## src/rtl/dram_cache_pkg.sv

```systemverilog
// ----------------------------------------------------------------------------
// dram_cache_pkg : shared scheduler types and watermark defaults.  rev 1.0
// ----------------------------------------------------------------------------
`default_nettype none

package dram_cache_pkg;
  typedef enum logic [0:0] {
    SCHED_READ  = 1'b0,
    SCHED_DRAIN = 1'b1
  } sched_state_e;

  localparam int DEF_HI_WM         = 48;
  localparam int DEF_LO_WM         = 16;
  localparam int DEF_RD_STARVE_MAX = 32;
endpackage

`default_nettype wire

```

## src/rtl/wr_pair_track.sv

```systemverilog
// ----------------------------------------------------------------------------
// wr_pair_track : AW/W half-done flags, stall holds and boundary detect. rev 1.0
// ----------------------------------------------------------------------------
`default_nettype none

module wr_pair_track (
  input  logic clk,
  input  logic rst,
  input  logic aw_fire,
  input  logic w_fire,
  input  logic aw_stall,
  input  logic w_stall,
  output logic aw_done,
  output logic w_done,
  output logic aw_hold,
  output logic w_hold,
  output logic boundary
);
  logic aw_side;
  logic w_side;
  logic pair_done;

  assign aw_side   = aw_done | aw_fire;
  assign w_side    = w_done | w_fire;
  assign pair_done = aw_side & w_side;
  // Boundary looks at the pair as it will stand after this cycle.
  assign boundary  = ~(aw_side ^ w_side) & ~aw_stall & ~w_stall;

  always_ff @(posedge clk or posedge rst) begin
    if (rst) begin
      aw_done <= 1'b0;
      w_done  <= 1'b0;
      aw_hold <= 1'b0;
      w_hold  <= 1'b0;
    end else begin
      aw_done <= aw_side & ~pair_done;
      w_done  <= w_side & ~pair_done;
      aw_hold <= aw_stall;
      w_hold  <= w_stall;
    end
  end
endmodule

`default_nettype wire

```

## src/rtl/mem_port_sched.sv

```systemverilog
// ----------------------------------------------------------------------------
// mem_port_sched : read/fill-write port scheduler with watermark drain. rev 1.0
// ----------------------------------------------------------------------------
`default_nettype none

module mem_port_sched
  import dram_cache_pkg::*;
#(
  parameter int ADDR_WIDTH    = 32,
  parameter int DATA_WIDTH    = 512,
  parameter int ID_WIDTH      = 4,
  parameter int LVL_WIDTH     = 7,
  parameter int HI_WM         = DEF_HI_WM,
  parameter int LO_WM         = DEF_LO_WM,
  parameter int RD_STARVE_MAX = DEF_RD_STARVE_MAX
) (
  input  logic                  clk,
  input  logic                  rst,
  input  logic [ID_WIDTH-1:0]   rd_arid_i,
  input  logic [ADDR_WIDTH-1:0] rd_araddr_i,
  input  logic                  rd_arvalid_i,
  output logic                  rd_arready_o,
  input  logic [ID_WIDTH-1:0]   wr_awid_i,
  input  logic [ADDR_WIDTH-1:0] wr_awaddr_i,
  input  logic                  wr_awvalid_i,
  output logic                  wr_awready_o,
  input  logic [ID_WIDTH-1:0]   wr_wid_i,
  input  logic [DATA_WIDTH-1:0] wr_wdata_i,
  input  logic                  wr_wvalid_i,
  output logic                  wr_wready_o,
  input  logic [LVL_WIDTH-1:0]  fill_level_i,
  output logic [ID_WIDTH-1:0]   m_arid_o,
  output logic [ADDR_WIDTH-1:0] m_araddr_o,
  output logic                  m_arvalid_o,
  input  logic                  m_arready_i,
  output logic [ID_WIDTH-1:0]   m_awid_o,
  output logic [ADDR_WIDTH-1:0] m_awaddr_o,
  output logic                  m_awvalid_o,
  input  logic                  m_awready_i,
  output logic [ID_WIDTH-1:0]   m_wid_o,
  output logic [DATA_WIDTH-1:0] m_wdata_o,
  output logic                  m_wvalid_o,
  input  logic                  m_wready_i,
  output logic                  sched_state_o
);
  localparam int CNT_W = $clog2(RD_STARVE_MAX + 1);

  sched_state_e     state;
  logic [CNT_W-1:0] starve_cnt;
  logic             aw_done, w_done, aw_hold, w_hold, boundary;
  logic             rd_gnt, aw_gnt, w_gnt, new_wr;
  logic             ar_stall, aw_stall, w_stall;

  // Grants are masked by rst so every handshake signal is 0 while reset is high.
  assign rd_gnt = ~rst & (state == SCHED_READ);
  assign new_wr = (state == SCHED_DRAIN) | ~rd_arvalid_i;
  assign aw_gnt = ~rst & ~aw_done & (w_done | new_wr | aw_hold);
  assign w_gnt  = ~rst & ~w_done & (aw_done | new_wr | w_hold);

  assign m_arid_o    = rd_arid_i;
  assign m_araddr_o  = rd_araddr_i;
  assign m_arvalid_o = rd_arvalid_i & rd_gnt;
  assign rd_arready_o = m_arready_i & rd_gnt;

  assign m_awid_o    = wr_awid_i;
  assign m_awaddr_o  = wr_awaddr_i;
  assign m_awvalid_o = wr_awvalid_i & aw_gnt;
  assign wr_awready_o = m_awready_i & aw_gnt;

  assign m_wid_o     = wr_wid_i;
  assign m_wdata_o   = wr_wdata_i;
  assign m_wvalid_o  = wr_wvalid_i & w_gnt;
  assign wr_wready_o = m_wready_i & w_gnt;

  assign ar_stall = m_arvalid_o & ~m_arready_i;
  assign aw_stall = m_awvalid_o & ~m_awready_i;
  assign w_stall  = m_wvalid_o & ~m_wready_i;

  wr_pair_track u_pair (
    .clk      (clk),
    .rst      (rst),
    .aw_fire  (m_awvalid_o & m_awready_i),
    .w_fire   (m_wvalid_o & m_wready_i),
    .aw_stall (aw_stall),
    .w_stall  (w_stall),
    .aw_done  (aw_done),
    .w_done   (w_done),
    .aw_hold  (aw_hold),
    .w_hold   (w_hold),
    .boundary (boundary)
  );

  always_ff @(posedge clk or posedge rst) begin
    if (rst) begin
      state      <= SCHED_READ;
      starve_cnt <= '0;
    end else begin
      case (state)
        SCHED_READ: begin
          if ((fill_level_i >= LVL_WIDTH'(HI_WM)) && !ar_stall) begin
            state      <= SCHED_DRAIN;
            starve_cnt <= '0;
          end
        end
        default: begin
          if (rd_arvalid_i && (starve_cnt != CNT_W'(RD_STARVE_MAX)))
            starve_cnt <= starve_cnt + 1'b1;
          if (boundary && ((fill_level_i <= LVL_WIDTH'(LO_WM)) ||
                           (starve_cnt == CNT_W'(RD_STARVE_MAX))))
            state <= SCHED_READ;
        end
      endcase
    end
  end

  assign sched_state_o = (state == SCHED_DRAIN);
endmodule

`default_nettype wire
```

## config.mk

```make
export PLATFORM = ihp-sg13g2
export DESIGN_NAME = mem_port_sched
export DESIGN_NICKNAME = d
export VERILOG_FILES = /design/src/rtl/dram_cache_pkg.sv /design/src/rtl/wr_pair_track.sv /design/src/rtl/mem_port_sched.sv
export SDC_FILE = /design/constraint.sdc
export NUM_CORES = 1
export LEC_CHECK = 0
export ABC_AREA = 0
export BUFFER_PORTS_ARGS = -buffer_cell sg13g2_buf_4
export CORE_AREA = 18 18 394 397
export DETAILED_ROUTE_END_ITERATION = 10
export DIE_AREA = 0 0 412 415
export SKIP_CTS_REPAIR_TIMING = 1
export SYNTH_ARGS = -nofsm -noshare
export SYNTH_HDL_FRONTEND = slang
export SYNTH_SLANG_ARGS = --single-unit
```

## constraint.sdc

```tcl
create_clock -name clk -period 0.8 [get_ports clk]
set_input_delay 0.16 -clock clk [delete_from_list [all_inputs] [get_ports clk]]
set_output_delay 0.16 -clock clk [all_outputs]
set_load 0.03 [all_outputs]
```

==> summary.txt, run 1 <==
Route
  – DRC viols: 0
  – Via count: 1726
  – WL/cell: 935 um
  – Initial DRC count: 167
  – Via/cell ratio: 12.7
  – Remaining antenna violation count: 0
  – WL Metal3: 63.0 mm
  – Pre-Repair DR Iteration Count: 4
  – Detailed Route WL: 127 mm
  – DRT Metal2 WL: 60.3 mm
  – Metal4 WL: 2.34 mm

Finish
  – Post-Layout Cell Count: 136
  – Layout net count: 740
  – # diodes: 0
  – Layout cell share with drive strength beyond 1: 34.6%
  – Layout Area Growth over Synthesis: -63.5%

Power
  – NetSw: 724 uW
  – Pwr Density: 1390 nW/um^2
  – Gate power share: 34.7%
  – Clock Power Share: 27.0%
  – Maximum vdd drop: 3.21 mV
  – Sequential share of power: 38.3%
  – Sw Share: 26.2%
  – Leakage power: 8.72 uW
  – Int Power: 2020 uW

Setup path
  – CP Data Arrival Time: 0.95 ns
  – Worst Reg-to-Reg Cells: 6
  – CP delay by family, top: simple AND/OR/NAND/NOR gates
  – CP endpoint kind: register
  – Setup crit start kind: register
  – Worst path bufs/invs: 2
  – Critical path cell sequence: nand2b_1, or3_1, buf_1, a21oi_2, buf_1, nor2b_1
  – Slowest cell delay on critical path: 0.21 ns
  – Worst Path Required: 0.80 ns
  – Reg2reg start: sched_state_o$_DFF_PP0_
  – Critical path class: reg2reg
  – R2R setup slack: -0.15 ns
  – Most frequent CP cell: buf_1
  – Reg2reg end: u_pair.w_done$_DFF_PP0_
  – Slowest cell on crit path: dfrbpq_2
  – Worst-path maximum fanout: 6

Outcome
  – Status: finished, violations left
  – Failing checks: setup timing

Placed design
  – Port bufs: 21
  – DP Wirelength: 125 mm
  – Placed Cells: 129
  – GP Congestion: 0.758

Timing
  – Slew Viols, Final: 0
  – RSZ-0062 raised after global routing: yes
  – Final setup vio count: 13
  – Fmax achieved: 1.05 GHz
  – Part of the cycle the worst path needs: 119%
  – Relative slew slack: 94.2%
  – Final WS setup: -0.154 ns
  – Final clock skew: 0.000893 ns
  – Setup TNS: -1.20 ns
  – Fin. Hold Viols: 0
  – Max-fanout violation count: 0
  – Minimum clock period: 0.954 ns
  – Slew @ Worst Pin: 0.146 ns

Hold path
  – Hold_sp: wr_awvalid_i
  – Hold-critical path depth: 4
  – Hold Crit Endpoint: u_pair.aw_hold$_DFF_PP0_
  – HP Class: in2reg

Yosys
  – Fraction of the yosys area taken by sequential cells: 9.90%
  – Syn Area/Cell: 8.19 um^2
  – Area leader, netlist: buf_1
  – Ranking of synthesized cells by area: buf_1 (78%), dfrbpq_1 (9.9%), nor2_1 (1.2%), and3_1 (0.93%), nor2b_1 (0.83%)
  – Yosys warns: 1
  – Post-Syn Area: 5440 um^2
  – Post-synthesis register bit count: 11
  – Syn Inst Count: 664
  – Post-synthesis cell type count: 27
  – Post-synth net total: 1267
  – Area share of the leading cell type in the synthesized netlist: 78.4%

Clock network
  – Worst-path clk slew: 0.02 ns
  – Sink Count: 11
  – Clock Root Buffer: buf_16
  – CTS tree: built
  – H-tree depth: 1
  – Total CTS buffers: 3
  – Clock Path Buffers: 2
  – Latest clock arrival within the worst-skew pair: 0.12 ns

Global route
  – Vias in the first global route: 1829
  – Grt ovf: 0
  – GRT Total Usage: 9.31%
  – Largest net degree at the start of global routing: 9
  – First-pass GRT wire length: 133 mm
  – Initial antenna violation count: 0

Floorplanning
  – Row cnt: 100
  – Area of the core: 142000 um^2
  – Chip height: 415 um
  – Tap Cells: 0
  – Initial Utilization: 3.84%
  – Num ports: 1198
  – Die width: 412 um
  – Full die area: 171000 um^2

Job
  – # Max-Cap Violations: 0
==> stage by stage <==
step	hold slack (ns)	power, uW	area (um^2)	util (%)	worst slack [ns]
after floorplan	0.259	3510	5450	-	-0.0809
final	0.284	2760	1990	1.40	-0.154
after global placement	0.320	1900	1740	1.23	-0.138
after detailed placement	0.320	1900	1740	1.23	-0.170
after global routing	0.304	2880	1990	1.40	-0.215
after CTS	0.283	2650	1880	1.32	-0.223
==> worst max-delay path by stage <==
| stage | startpoint | to | slack [ns] | depth (start not counted) |
|---|---|---|---|---|
| 2_1_floorplan | sched_state_o$_DFF_PP0_ | starve_cnt[5]$_DFFE_PP0P_ | -0.08 | 5 |
| 3_3_place_gp | rd_arvalid_i | starve_cnt[3]$_DFFE_PP0P_ | -0.14 | 8 |
| 3_5_place_dp | rd_arvalid_i | starve_cnt[5]$_DFFE_PP0P_ | -0.17 | 7 |
| 4_1_cts | u_pair.w_done$_DFF_PP0_ | wr_wready_o | -0.22 | 5 |
| 5_1_grt | sched_state_o$_DFF_PP0_ | u_pair.w_done$_DFF_PP0_ | -0.22 | 6 |
| 6_report | sched_state_o$_DFF_PP0_ | u_pair.w_done$_DFF_PP0_ | -0.15 | 6 |
==> registers in the layout (all words and copies together), names as in the netlist <==
name,cells
u_pair.aw_hold,1
sched_state_o,1
starve_cnt,6
u_pair.w_done,1
u_pair.w_hold,1
u_pair.aw_done,1
==> cell usage after synthesis <==
master,n
nand2_2,1
buf_1,588
nand2_1,2
xnor2_1,2
nor3_2,1
and3_1,4
nor2_1,9
o21ai_1,4
inv_1,8
and2_1,2
nor4_2,1
nor4_1,1
nand4_1,2
nor2b_1,5
nand3_1,3
a22oi_1,1
or3_1,1
a21oi_2,1
nor3_1,2
and4_1,1
nand3b_1,2
dfrbpq_1,11
or2_1,2
nand2b_1,3
xor2_1,3
a21oi_1,3
nor2_2,1
==> layer usage <==
| metal | vias to the layer above | share of wire, % | track usage (%) |
|---|---|---|---|
| Metal2 | 1160 | 47 | 19.8 |
| Metal3 | 168 | 50 | 16.6 |
| Metal5 | - | 1.1 | 0.389 |
| Metal4 | 12 | 1.8 | 0.732 |
| Metal1 | 386 | - | - |
==> final cells by class <==
cell class	count	area (um^2)
fill	11216	140000
multi-input combinational	57	610
clock inverter	1	5.44
clock buffer	3	136
sequential	11	543
inverter	8	49.0
timing repair buffer	56	644
==> kinds of logic after synthesis <==
kind of cell	synth area share, %
buffers and inverters	79.2
AND/OR/NAND/NOR	7.90
flip-flops	9.90
AO/OA/AOI/OAI	1.63
XOR/XNOR	1.33
==> worst reg2reg max path: cells and delay by family (launching register included) <==
family | cells | stage delay, ns
AO/OA/AOI/OAI | 1 | 0.08
AND/OR/NAND/NOR | 3 | 0.36
flip-flops | 1 | 0.21
buffers and inverters | 2 | 0.19
==> power groups by stage <==
stage	clock [uW]	combinational, uW	sequential [uW]
final	744	957	1060
after global routing	771	1040	1070
after CTS	742	856	1050
after detailed placement	0	850	1050
after global placement	0	849	1050
after floorplan	0	2420	1090
==> layout by cell type, fill, tap and decap left out, types with 4 or more instances in the layout <==
cell type / n
o21ai_1: 4
buf_1: 29
buf_8: 7
inv_1: 6
nor2b_1: 4
dfrbpq_1: 9
buf_4: 16
nor2_1: 8
buf_2: 4
Power figures use the tool's default switching activity.
==> run 2, diff against run 1 <==
--- a/config.mk
+++ b/config.mk
@@ -7,9 +7,9 @@
 export LEC_CHECK = 0
 export ABC_AREA = 0
 export BUFFER_PORTS_ARGS = -buffer_cell sg13g2_buf_4
-export CORE_AREA = 18 18 394 397
+export CORE_AREA = 18 18 390 393
 export DETAILED_ROUTE_END_ITERATION = 10
-export DIE_AREA = 0 0 412 415
+export DIE_AREA = 0 0 408 411
 export SKIP_CTS_REPAIR_TIMING = 1
 export SYNTH_ARGS = -nofsm -noshare
 export SYNTH_HDL_FRONTEND = slang
==> constraint.sdc (replaced) <==
create_clock -name clk -period 1.21 [get_ports clk]
set_input_delay 0.242 -clock clk [delete_from_list [all_inputs] [get_ports clk]]
set_output_delay 0.242 -clock clk [all_outputs]
set_load 0.03 [all_outputs]
==> run 2 against run 1 <==
Compared with the run above:
- the run now ends clean
- via count fell by 2.2%
- setup slack better by 0.23 ns
- non-clock buffer count down 32
- register-to-register slack gained 0.37 ns
- core utilization shrank 0.21 points
- sequential share of layout area is 5.5 points higher
- combinational power down 57%
- critical path depth is 2 lower
- final area down 17%
- critical endpoint is now m_awvalid_o
- highest routed layer unchanged
==> summary.txt, run 2 (same netlist as run 1, synthesis figures left out) <==
Global route
  – Largest net degree at the start of global routing: 9
  – GRT Total Usage: 9.05%
  – Grt ovf: 0
  – Vias in the first global route: 1763
  – First-pass GRT wire length: 127 mm
  – Initial antenna violation count: 0

Route
  – Initial DRC count: 205
  – Detailed Route WL: 122 mm
  – WL/cell: 1170 um
  – Via/cell ratio: 16.2
  – DRC viols: 0
  – Via count: 1688
  – Remaining antenna violation count: 0
  – Pre-Repair DR Iteration Count: 4

Setup path
  – CP endpoint kind: primary output
  – Critical path class: reg2out
  – Slowest cell on crit path: dfrbpq_1
  – Worst Path Required: 0.97 ns
  – CP Data Arrival Time: 0.89 ns
  – Setup crit start kind: register
  – Critical path cell sequence: nand2b_1, or3_1, and3_1, buf_4
  – Worst-path maximum fanout: 7
  – Slowest cell delay on critical path: 0.25 ns

Floorplanning
  – Row cnt: 98
  – Full die area: 168000 um^2
  – Die width: 408 um
  – Num ports: 1198
  – Tap Cells: 0
  – Area of the core: 138000 um^2
  – Initial Utilization: 3.95%
  – Chip height: 411 um

Clock network
  – CTS tree: built
  – Total CTS buffers: 3
  – Latest clock arrival within the worst-skew pair: 0.12 ns
  – H-tree depth: 1
  – Sink Count: 11
  – Clock Path Buffers: 2
  – Clock Root Buffer: buf_16
  – Worst-path clk slew: 0.02 ns

Job
  – # Max-Cap Violations: 0

Finish
  – Layout net count: 708
  – Most common cell after layout, fill and taps aside: buf_4
  – Most frequent cells in the layout: buf_4 (21), dfrbpq_1 (11), inv_1 (9), nor2_1 (9), nor2b_1 (5)
  – # diodes: 0
  – Design area: 1640 um^2
  – Largest register by flop count: starve_cnt
  – Layout Area Growth over Synthesis: -69.8%
  – Layout cell share with drive strength beyond 1: 27.9%
  – Fillers: 10814
  – Largest register FFs: 6

Timing
  – Fmax achieved: 0.885 GHz
  – Part of the cycle the worst path needs: 93.4%
  – Minimum clock period: 1.13 ns
  – Final clock skew: 0.000379 ns
  – Final setup vio count: 0
  – Slew @ Worst Pin: 0.232 ns
  – Setup TNS: 0 ns
  – Max-fanout violation count: 0
  – Fin. Hold Viols: 0
  – Relative slew slack: 90.7%
  – Slew Viols, Final: 0
  – RSZ-0062 raised after global routing: no

Hold path
  – HP Class: in2reg

Placed design
  – DP Wirelength: 120 mm
  – Port bufs: 21
  – GP Congestion: 0.861
  – Post-place instance area: 1500 um^2

Power
  – Leakage power: 8.48 uW
  – Pwr Density: 986 nW/um^2
  – Maximum vdd drop: 3.42 mV

Outcome
  – Status: finished clean
## run 2: cell types whose count changed in the layout (fill, tap and decap cells not counted), moves of 2 or more
cell / delta
and3_2: -2
dfrbpq_2: -2
buf_8: -7
buf_1: -26
buf_4: +5
buf_2: -4
inv_2: -3
inv_1: +3
and3_1: +2
dfrbpq_1: +2
## run 2: final timing paths
path                                              to  cells past startpoint  slack (ns)                      start
setup / recovery                         m_awvalid_o                      4        0.08    sched_state_o$_DFF_PP0_
hold / removal               u_pair.w_hold$_DFF_PP0_                      3        0.31                wr_wvalid_i
setup reg to reg             sched_state_o$_DFF_PP0_                      5        0.22    sched_state_o$_DFF_PP0_
hold reg to reg            starve_cnt[1]$_DFFE_PP0P_                      2        0.32  starve_cnt[1]$_DFFE_PP0P_
max in group asynchronous  starve_cnt[1]$_DFFE_PP0P_                      3        0.52                        rst
min in group asynchronous    u_pair.w_done$_DFF_PP0_                      3        0.52                        rst
## run 2: final cells by class
| cell class | count | area (um^2) | share of cell area [%] |
|---|---|---|---|
| Inverter | 8 | 43.5 | 2.65 |
| Multi-Input combinational cell | 57 | 591 | 36.0 |
| Clock inverter | 1 | 5.44 | 0.331 |
| Clock buffer | 3 | 136 | 8.29 |
| Timing Repair Buffer | 24 | 327 | 19.9 |
| Sequential cell | 11 | 539 | 32.8 |
## run 2: critical path, delay by kind of cell, from the launching register on
kind	cells	cell delay, ns
AND/OR/NAND/NOR	3	0.40
buffers and inverters	1	0.12
flip-flops	1	0.25
## run 2: metrics by stage
step | hold slack (ns) | instances | utilization [%] | total power (uW) | worst slack [ns]
final | 0.311 | 104 | 1.19 | 1620 | 0.0795
after global placement | 0.303 | 100 | 1.09 | 1130 | 0.0763
after CTS | 0.312 | 104 | 1.19 | 1610 | 0.0746
after global routing | 0.322 | 104 | 1.19 | 1680 | 0.0126
after detailed placement | 0.309 | 100 | 1.09 | 1130 | 0.113
after floorplan | 0.283 | 664 | - | 2320 | 0.236
## run 2: where the power goes
| part | switching (uW) | internal, uW | total [uW] |
|---|---|---|---|
| Clock | 120 | 363 | 492 |
| Combinational | 219 | 189 | 408 |
| Sequential | 77.3 | 643 | 720 |
## run 2: per-layer routing
metal   wire [um]  part of all wire (%)  global-route usage, %  vias up
Metal5        456                  0.37                  0.118        -
Metal4       2870                   2.4                   1.14       12
Metal3      62400                    51                   16.7      170
Metal2      55900                    46                   18.4     1181
Metal1          -                     -                      -      325
==> run 3, diff against run 2 <==
--- a/config.mk
+++ b/config.mk
@@ -7,9 +7,9 @@
 export LEC_CHECK = 0
 export ABC_AREA = 0
 export BUFFER_PORTS_ARGS = -buffer_cell sg13g2_buf_4
-export CORE_AREA = 18 18 390 393
+export CORE_AREA = 20 20 392 395
 export DETAILED_ROUTE_END_ITERATION = 10
-export DIE_AREA = 0 0 408 411
+export DIE_AREA = 0 0 412 415
 export SKIP_CTS_REPAIR_TIMING = 1
 export SYNTH_ARGS = -nofsm -noshare
 export SYNTH_HDL_FRONTEND = slang
==> run 3 against run 2 <==
Compared with the run above:
- die area rose by 2.0%
- power grew 0.41%
- non-clock buffer count is 1 higher
- via count down 1.1%
- first-iteration DRC count is 32% lower
- worst hold slack better by 0.0015 ns
- core utilization is essentially flat
- register-to-register slack gained 0.03 ns
- combinational power grew 3%
- critical path depth increased by 2
- final area increased by 1.5%
==> summary.txt, run 3 (same netlist as run 1, synthesis figures left out) <==
Power
  – NetSw: 409 uW
  – Clock Power Share: 29.8%
  – Total power: 1630 uW
  – Maximum vdd drop: 2.41 mV
  – Sw Share: 25.2%
  – Sequential share of power: 44.3%
  – Gate power share: 25.9%
  – Pwr Density: 975 nW/um^2
  – Int Power: 1210 uW
  – Leakage power: 8.48 uW

Timing
  – Final WS setup: 0.0938 ns
  – Fin. Hold Viols: 0
  – Part of the cycle the worst path needs: 92.3%
  – Fmax achieved: 0.896 GHz
  – Slew Viols, Final: 0
  – Final setup vio count: 0
  – Minimum clock period: 1.12 ns
  – Relative slew slack: 89.6%
  – Final clock skew: 0.000285 ns
  – Slew @ Worst Pin: 0.261 ns
  – RSZ-0062 raised after global routing: no
  – Setup TNS: 0 ns
  – Max-fanout violation count: 0

Finish
  – Most common cell after layout, fill and taps aside: buf_4
  – Layout Area Growth over Synthesis: -69.4%
  – Layout net count: 709
  – Layout cell share with drive strength beyond 1: 29.5%
  – Largest register by flop count: starve_cnt
  – Most frequent cells in the layout: buf_4 (21), dfrbpq_1 (10), inv_1 (9), nor2_1 (9), nor2b_1 (5)
  – Largest register FFs: 6
  – Post-Layout Cell Count: 105
  – # diodes: 0

Setup path
  – CP endpoint kind: primary output
  – Reg2reg start: sched_state_o$_DFF_PP0_
  – CP Data Arrival Time: 0.87 ns
  – Worst Path Required: 0.97 ns
  – Worst-path maximum fanout: 4
  – Setup crit start kind: primary input
  – Critical path class: in2out
  – Crit path launch: rd_arvalid_i

Floorplanning
  – Tap Cells: 0
  – Num ports: 1198
  – Full die area: 171000 um^2
  – Die width: 412 um
  – Area of the core: 138000 um^2
  – Chip height: 415 um
  – Row cnt: 98
  – Initial Utilization: 3.95%

Global route
  – First-pass GRT wire length: 135 mm
  – Initial antenna violation count: 0
  – Vias in the first global route: 1729
  – Grt ovf: 0
  – GRT Total Usage: 9.52%
  – Largest net degree at the start of global routing: 8

Clock network
  – Clock Path Buffers: 2
  – Latest clock arrival within the worst-skew pair: 0.12 ns
  – CTS tree: built
  – Sink Count: 11
  – Clock Root Buffer: buf_16
  – Total CTS buffers: 3
  – H-tree depth: 1
  – Worst-path clk slew: 0.02 ns

Job
  – # Max-Cap Violations: 0

Placed design
  – Placed Cells: 101
  – GP Congestion: 0.741
  – Port bufs: 21
  – Pre-CTS setup slack: 0.101 ns
  – DP Wirelength: 128 mm

Hold path
  – HP Class: in2reg
  – Hold_sp: wr_awvalid_i

Route
  – DRC viols: 0
  – Detailed Route WL: 130 mm
  – Via/cell ratio: 15.9
  – Remaining antenna violation count: 0
  – Via count: 1670
  – Pre-Repair DR Iteration Count: 4
  – WL/cell: 1240 um
  – Initial DRC count: 139

Outcome
  – Status: finished clean
## run 3: cell types whose count changed in the layout (fill, tap and decap cells not counted), sizes merged
cell,before,now
buf,27,28
## run 3: power groups by stage
stage | sequential [uW] | clock, uW | combinational [uW]
6_report | 721 | 485 | 421
4_1_cts | 716 | 477 | 421
3_5_place_dp | 719 | 0 | 416
3_3_place_gp | 720 | 0 | 419
2_1_floorplan | 716 | 0 | 1600
5_1_grt | 731 | 487 | 456
## run 3: final cells by class
class                      count  area [um^2]
clock inverter                 1         5.44
multi-input combinational     57          591
sequential                    11          541
inverter                       8         43.5
fill                       10817       136000
clock buffer                   3          136
timing repair buffer          25          350
## run 3: path summary, 6_finish.rpt
kind	slack (ns)	cells after the start	end
max reg2reg	0.25	5	sched_state_o$_DFF_PP0_
min reg2reg	0.32	2	starve_cnt[1]$_DFFE_PP0P_
max in group asynchronous	0.55	3	starve_cnt[5]$_DFFE_PP0P_
min	0.31	3	u_pair.aw_hold$_DFF_PP0_
max	0.09	6	wr_wready_o
min in group asynchronous	0.55	3	u_pair.aw_hold$_DFF_PP0_
## run 3: per-stage QoR
step | hold slack, ns | instance area, um^2 | util [%]
after floorplan | 0.283 | 5440 | -
after CTS | 0.310 | 1670 | 1.21
after detailed placement | 0.313 | 1520 | 1.11
after global routing | 0.328 | 1670 | 1.21
after global placement | 0.310 | 1520 | 1.11
final | 0.312 | 1670 | 1.21
## run 3: critical path: stages
cell and delay [ns]:
buf_4 0.08, nor2b_1 0.13, a21oi_1 0.11, and2_1 0.13, buf_8 0.09, buf_4 0.09
## run 3: layer usage
metal,vias up,global-route usage [%],routed length (um)
Metal1,324,-,-
Metal5,-,0.166,710
Metal4,8,0.958,2770
Metal2,1166,19.1,58700
Metal3,172,18.0,67900
